`src/rtl/dense_layer_seq.sv`:
```
// dense_layer_seq: y = act(x*W + b) over COUNT samples using one time-multiplexed
// signed fixed-point MAC, with per-neuron bias, selectable activation and saturation.
module dense_layer_seq #(
  parameter int unsigned IN_SIZE  = 4,
  parameter int unsigned OUT_SIZE = 2,
  parameter int unsigned COUNT    = 1,
  parameter int unsigned DATA_W   = 16,
  parameter int unsigned FRAC_W   = 8,
  parameter int unsigned ACC_W    = 40
) (
  input  logic                                     clk,
  input  logic                                     rst,
  input  logic                                     enable,
  input  logic [1:0]                               act_sel,
  input  logic [COUNT-1:0][IN_SIZE-1:0][DATA_W-1:0] data_in,
  input  logic [IN_SIZE-1:0][OUT_SIZE-1:0][DATA_W-1:0] weights,
  input  logic [OUT_SIZE-1:0][DATA_W-1:0]           bias,
  output logic                                     busy,
  output logic                                     done,
  output logic [COUNT-1:0][OUT_SIZE-1:0][DATA_W-1:0] data_out,
  output logic                                     sat_flag
);

  localparam int unsigned K_W = (IN_SIZE  > 1) ? $clog2(IN_SIZE)  : 1;
  localparam int unsigned C_W = (OUT_SIZE > 1) ? $clog2(OUT_SIZE) : 1;
  localparam int unsigned R_W = (COUNT    > 1) ? $clog2(COUNT)    : 1;

  localparam logic signed [ACC_W-1:0] SAT_MAX = {{(ACC_W-DATA_W+1){1'b0}}, {(DATA_W-1){1'b1}}};
  localparam logic signed [ACC_W-1:0] SAT_MIN = {{(ACC_W-DATA_W+1){1'b1}}, {(DATA_W-1){1'b0}}};

  typedef enum logic [1:0] {S_IDLE, S_MAC, S_WRITE, S_DONE} state_t;

  state_t state_q, state_d;

  logic [COUNT-1:0][IN_SIZE-1:0][DATA_W-1:0]    x_q;
  logic [IN_SIZE-1:0][OUT_SIZE-1:0][DATA_W-1:0] w_q;
  logic [OUT_SIZE-1:0][DATA_W-1:0]              b_q;
  logic [1:0]                                   act_q;
  logic [K_W-1:0]                               k_q;
  logic [C_W-1:0]                               c_q;
  logic [R_W-1:0]                               r_q;
  logic signed [ACC_W-1:0]                      acc_q;

  logic                       last_k_c, last_c_c, last_r_c;
  logic [C_W-1:0]             c_next_c;
  logic signed [DATA_W-1:0]   x_c, w_c, sel_bias_c, res_c;
  logic signed [2*DATA_W-1:0] prod_c;
  logic signed [ACC_W-1:0]    bias_acc_c, v_c, act_c, sat_c;
  logic                       clip_c;

  // State register
  always_ff @(posedge clk) begin
    if (rst) state_q <= S_IDLE;
    else     state_q <= state_d;
  end

  // Next-state logic
  always_comb begin
    state_d  = state_q;
    last_k_c = (k_q == K_W'(IN_SIZE - 1));
    last_c_c = (c_q == C_W'(OUT_SIZE - 1));
    last_r_c = (r_q == R_W'(COUNT - 1));
    case (state_q)
      S_IDLE:  if (enable) state_d = S_MAC;
      S_MAC:   if (last_k_c) state_d = S_WRITE;
      S_WRITE: state_d = (last_c_c && last_r_c) ? S_DONE : S_MAC;
      S_DONE:  state_d = S_IDLE;
      default: state_d = S_IDLE;
    endcase
  end

  // MAC product, bias preload, activation and saturation of the current neuron
  always_comb begin
    c_next_c   = last_c_c ? '0 : C_W'(c_q + 1'b1);
    sel_bias_c = (state_q == S_IDLE) ? $signed(bias[0]) : $signed(b_q[c_next_c]);
    bias_acc_c = ACC_W'(sel_bias_c) <<< FRAC_W;
    x_c        = $signed(x_q[r_q][k_q]);
    w_c        = $signed(w_q[k_q][c_q]);
    prod_c     = x_c * w_c;
    v_c        = acc_q >>> FRAC_W;
    case (act_q)
      2'd1:    act_c = v_c[ACC_W-1] ? '0 : v_c;
      2'd2:    act_c = v_c[ACC_W-1] ? (v_c >>> 3) : v_c;
      default: act_c = v_c;
    endcase
    clip_c = 1'b0;
    sat_c  = act_c;
    if (act_c > SAT_MAX) begin
      sat_c  = SAT_MAX;
      clip_c = 1'b1;
    end else if (act_c < SAT_MIN) begin
      sat_c  = SAT_MIN;
      clip_c = 1'b1;
    end
    res_c = DATA_W'(sat_c);
  end

  // Datapath, counters and registered outputs
  always_ff @(posedge clk) begin
    if (rst) begin
      x_q      <= '0;
      w_q      <= '0;
      b_q      <= '0;
      act_q    <= '0;
      k_q      <= '0;
      c_q      <= '0;
      r_q      <= '0;
      acc_q    <= '0;
      busy     <= 1'b0;
      done     <= 1'b0;
      sat_flag <= 1'b0;
      data_out <= '0;
    end else begin
      busy <= (state_d != S_IDLE);
      done <= (state_d == S_DONE);
      case (state_q)
        S_IDLE: begin
          if (enable) begin
            x_q      <= data_in;
            w_q      <= weights;
            b_q      <= bias;
            act_q    <= act_sel;
            k_q      <= '0;
            c_q      <= '0;
            r_q      <= '0;
            acc_q    <= bias_acc_c;
            sat_flag <= 1'b0;
          end
        end
        S_MAC: begin
          acc_q <= acc_q + ACC_W'(prod_c);
          k_q   <= K_W'(k_q + 1'b1);
        end
        S_WRITE: begin
          data_out[r_q][c_q] <= res_c;
          if (clip_c) sat_flag <= 1'b1;
          k_q   <= '0;
          c_q   <= c_next_c;
          if (last_c_c) r_q <= R_W'(r_q + 1'b1);
          acc_q <= bias_acc_c;
        end
        default: ;
      endcase
    end
  end

endmodule
```
`config.mk`:
```
export PLATFORM = asap7
export DESIGN_NAME = dense_layer_seq
export DESIGN_NICKNAME = d
export VERILOG_FILES = /design/src/rtl/dense_layer_seq.sv
export SDC_FILE = /design/constraint.sdc
export NUM_CORES = 2
export LEC_CHECK = 0
export BUFFER_PORTS_ARGS = -buffer_cell BUFx2_ASAP7_75t_R
export CELL_PAD_IN_SITES_DETAIL_PLACEMENT = 2
export CELL_PAD_IN_SITES_GLOBAL_PLACEMENT = 2
export CORE_ASPECT_RATIO = 0.8
export CORE_UTILIZATION = 35
export CORNER = TC
export DETAILED_ROUTE_END_ITERATION = 10
export GPL_ROUTABILITY_DRIVEN = 0
export GPL_TIMING_DRIVEN = 0
export PLACE_DENSITY_LB_ADDON = 0.1
export SYNTH_ARGS = -nofsm -noshare
export SYNTH_HDL_FRONTEND = slang
export SYNTH_SLANG_ARGS = --single-unit
```
`constraint.sdc`:
```
# times in ps, capacitances in fF
create_clock -name clk -period 3060 [get_ports clk]
set_clock_uncertainty 15 [all_clocks]
set_input_delay 459 -clock clk [delete_from_list [all_inputs] [get_ports clk]]
set_output_delay 459 -clock clk [all_outputs]
set_load 0.5 [all_outputs]
```
Word level (Yosys, flattened, before mapping)
Cells that the tools add are included.
{"block": "op_classes", "n_addsub": 4, "n_mul": 1, "magnitude_cmp": 8, "n_eq_ne": 10, "mux": 36, "n_bitwise": 1, "reduce_logical": 12}
{"operator": "$mux 16", "n": 9}
{"operator": "$pmux 40 s3", "n": 1}
{"operator": "$mux 40", "n": 2}
{"operator": "$pmux 40 s2", "n": 1}
{"operator": "$bmux 32 s2", "n": 1}
{"operator": "$mux 32", "n": 2}
{"operator": "$mux 64", "n": 1}
{"operator": "$add 40x32->40", "n": 1}
{"operator": "$gt 40x16->1 const B", "n": 1}
{"operator": "$lt 40x16->1 const B", "n": 1}
{"operator": "$bmux 16 s2", "n": 1}
{"operator": "$bwmux 32", "n": 1}
{"operator": "$mul 16x16->32", "n": 1}
{"operator": "$mux 31", "n": 1}
{"operator": "$demux 16 s1", "n": 1}
{"operator": "$eq 2x2->1 const B", "n": 5}
{"operator": "$mux 2", "n": 4}
{"operator": "$pmux 2 s4", "n": 1}
{"operator": "$mux 1", "n": 6}
{"operator": "$ne 2x2->1 const B", "n": 3}
{"operator": "$pmux 1 s2", "n": 3}
{"operator": "$pmux 2 s3", "n": 1}
{"operator": "$reduce_and 2->1", "n": 3}
{"operator": "$reduce_and 3->1", "n": 2}
{"operator": "other kinds (12)", "n": 19}
{"block": "totals", "regBits": 307, "input_bits": 229, "output_inout_bits": 35, "word_cells": 97}

Logic depth before layout (Yosys ltp)
{"block": "depth", "word_depth": 7, "mapped_depth": 39}

Least setup slack after synthesis
Ideal clock, no wire load.
{"block": "synth_timing", "path_type": "register to register", "from": "register k_q[0]", "to": "register acc_q[30]", "setup_time_ps": 17.8, "t_arrival_ps": 1350.2, "path_slack_ps": 1677.0, "stages_incl_launch_ff": 40, "path_buffers": 13, "synth_period_minus_slack_ps": 1383.0, "cell_sequence": "DFFHQNx1 BUFx12f BUFx12f BUFx12f BUFx4f BUFx4f BUFx3 BUFx2 BUFx2 BUFx2 BUFx2 NOR2x1 AO21x1 AO21x1 BUFx2 BUFx2 NAND2x1 FAx1 [4 not listed] OR3x1 AO211x2 OA211x2 AND4x1 INVx1 FAx1 INVx1 OA211x2 BUFx6f OR4x1 AO31x2 AND2x2 AOI211x1 OA31x2 OAI21x1 NAND3x1 AND5x1 OR3x1"}
{"block": "synth_between", "elab_chain_cells": 7, "word_cells_on_any_way": 9}
{"element": "start: declaration", "line_no": "39", "text": "logic [K_W-1:0] k_q;"}
{"element": "start signal: assignment", "line_no": "132", "text": "k_q <= K_W'(k_q + 1'b1);"}
{"element": "$bmux 32 s2", "line_no": "78", "text": "w_c = $signed(w_q[k_q][c_q]);"}
{"element": "$mux 32 (implied by the code)", "line_no": "78"}
{"element": "$mux 16 (implied by the code) (2 in series)", "line_no": "78"}
{"element": "$mul 16x16->32 *", "line_no": "79", "text": "prod_c = x_c * w_c;"}
{"element": "$add 40x32->40 *", "line_no": "131", "text": "acc_q <= acc_q + ACC_W'(prod_c);"}
{"element": "$pmux 40 s3 *", "line_no": "116", "text": "case (state_q)"}
{"element": "end signal: assignment", "line_no": "126", "text": "acc_q <= bias_acc_c;"}
{"element": "end signal: assignment", "line_no": "131"}
{"element": "end signal: assignment", "line_no": "140", "text": "acc_q <= bias_acc_c;"}
{"element": "end: declaration", "line_no": "42", "text": "logic signed [ACC_W-1:0] acc_q;"}
Every way passes the cells marked *; elsewhere a longest branch is shown, timed or not. The select of a mux whose other input is x is not followed.
A chain may end at the register's enable or synchronous reset.

Worst setup path in the final report
Same ends and word-level chain as after synthesis.

==> results.cfg <==
[logic_synthesis]
yosysTopAreaCell = DFFHQNx1
synth-seq-cells = 307
synth.top_cell.area_share_pct = 22.5
ys_types = 49
synthCells = 3386
yosys_warnings = 1
async_flop_share_pct = 0
netlist_area_um2 = 398
seq_area_frac_synth_pct = 22.5
syn_area_per_cell_um2 = 0.118
synthTopCellsByArea = DFFHQNx1 (22%), FAx1 (15%), OA211x2 (9.7%)
yosysMostFrequentCell = INVx1
synthFlopType = DFFHQNx1
syn-num-nets = 3910
synth_commonest_cells = INVx1 (645), NAND2x1 (343), OA211x2 (331)

[setup_path]
critical_path_class = reg -> reg
cp-end-kind = flop
critPathMaxFanout = 10
crit_arrival_ps = 1714
crit_slowest_cell = FAx1
cp_common_cell = BUFx2
cpPeakStageDelay_ps = 125
cp-start-kind = flop
worstPathRequired_ps = 3122

[route]
wl_m4_um = 938
wl_per_cell_um = 3.27
drtPass1Iterations = 6
final_antenna_net_count = 0
first_iter_violations = 726
wl_m3_mm = 5.67
wl_m2_mm = 6.08
top_layer = M5
wl_mm = 13.0
drc = 0
num_vias = 30400
via_per_inst = 7.67

[global_route]
grt_pass1_vias = 29500
grt_pass1_wl_mm = 18.7
grt_usage_pct = 12.0
grt_overflow = 0
grt_max_degree = 24

[clock_tree]
h-tree-depth = 1
numCtsBuffers = 19
clkSlewWorstSetupHoldPaths_ps = 18
ctsResizeCount = 0
insertion_delay_ps = 95
cts_tree = built
cts.sinks = 307
root_buffer = BUFx8
cts_buffer_depth = 3
cts_setup_buffers = 0
ctsHoldBuffers = 0

[sta]
slew_violations = 0
max_freq_mhz = 605
fin_crit_ps = 1653
fin_setup_tns_ps = 0
rsz0062_at_grt = no
final.period_utilization_pct = 54.0
max_slew_margin_pct = 37.9
hold_viol = 0
fin_hold_ws_ps = 56.6
setup_ws_ps = 1407
setup_viol = 0
worst_pin_slew_ps = 199

[floorplan]
initial_core_util_pct = 35.3
rows = 111
floorplan.core_area_um2 = 1130
die_width_um = 39.7
io_pins = 264
die_h_um = 32.2
dieArea_um2 = 1280

[final_layout]
synthToLayoutAreaGrowth_pct = 8.94
fillCellCount = 7023
nets = 4195
post-route-util_pct = 38.4
drive_above_1_share_pct = 41.9
diodes = 0

[pwr]
power.total_uw = 973
p_leak_nw = 378
p_per_area_nw_per_um2 = 2240
peakVddDrop_mv = 1.08

[hold_path]
holdCritPathClass = reg -> reg

[place]
io_buffers = 262
dp_slack_ps = 1430
place_hpwl_mm = 10.9

[run]
maxCapViolCount = 0

[status]
outcome = completed
## cell type report
| type | count | area [µm²] | area share [%] |
|---|---|---|---|
| buffer | 233 | 18.6 | 4.29 |
| clock buffer | 25 | 7.09 | 1.63 |
| clock inverter | 6 | 1.09 | 0.252 |
| inverter | 646 | 28.3 | 6.52 |
| multi-input combinational | 2200 | 262 | 60.3 |
| sequential | 307 | 89.5 | 20.6 |
| tap | 278 | 8.11 | 1.87 |
| timing repair buffer | 264 | 19.3 | 4.45 |
## placed cells by master, fill, tap and decap left out, drive strengths merged, types with 49 or more instances in the layout
| master | synthesis | routed |
|---|---|---|
| XOR2 | 64 | 64 |
| OA21 | 67 | 67 |
| BUF | 233 | 522 |
| NOR2 | 126 | 126 |
| INV | 646 | 650 |
| AND2 | 230 | 230 |
| OR3 | 59 | 59 |
| OR2 | 154 | 154 |
| AO21 | 140 | 140 |
| XNOR2 | 106 | 106 |
| OA211 | 331 | 331 |
| FA | 295 | 295 |
| DFFHQN | 307 | 307 |
| AND3 | 49 | 49 |
| NAND2 | 343 | 343 |
## layer usage
layer / global-route usage [%] / up-vias
M7: 0 / -
M6: 0 / 0
M1: - / 10600
M5: 1.40 / 0
M4: 2.57 / 190
M2: 32.6 / 18100
M3: 21.9 / 1445
## worst max-delay path, delay by kind of cell (launching register included)
kind            cells  cell delay (ps)
simple gates       11              358
compound gates      9              275
flops               1               62
xor+xnor            1               46
fa+ha+maj           3              336
buf+inv            15              500
## cells by family (layout without fill, tap and decap cells)
| logic type | Yosys count | count (layout) | synth area share [%] |
|---|---|---|---|
| and+or+nand+nor | 1003 | 1003 | 22.4 |
| AOI/OAI and AO/OA | 684 | 684 | 19.7 |
| xor gates and xnor gates | 170 | 170 | 6.87 |
| adders and majority gates | 343 | 343 | 16.7 |
| DFF | 307 | 307 | 22.5 |
| buffers and inverters | 879 | 1174 | 11.8 |
## worst paths after layout
check | startpoint | to | slack [ps] | cells past startpoint
worst max register to register | k_q[0] | acc_q[30] | 1407 | 39
worst max-delay path | k_q[0] | acc_q[30] | 1407 | 39
worst min-delay path | r_q | r_q | 57 | 2
worst min register to register | r_q | r_q | 57 | 2
## sequential cells by signal, summed over array words and instances (netlist names), 2 cells and up
| name | count |
|---|---|
| w_q | 128 |
| act_q | 2 |
| b_q | 32 |
| x_q | 64 |
| state_q | 2 |
| acc_q | 40 |
| k_q | 2 |
| data_out | 32 |
## per-stage QoR
stage,cell area (µm²),instances
3_3_place_gp,425,3926
5_1_grt,434,3959
6_report,434,3959
3_5_place_dp,425,3928
2_1_floorplan,398,3386
4_1_cts,434,3959
## report_power, final
| part | internal (mW) | switching [mW] |
|---|---|---|
| clock network | 0.0506 | 0.0468 |
| registers | 0.138 | 0.0115 |
| logic | 0.329 | 0.396 |
| total | 0.518 | 0.455 |
(Power assumes the default switching activity.)
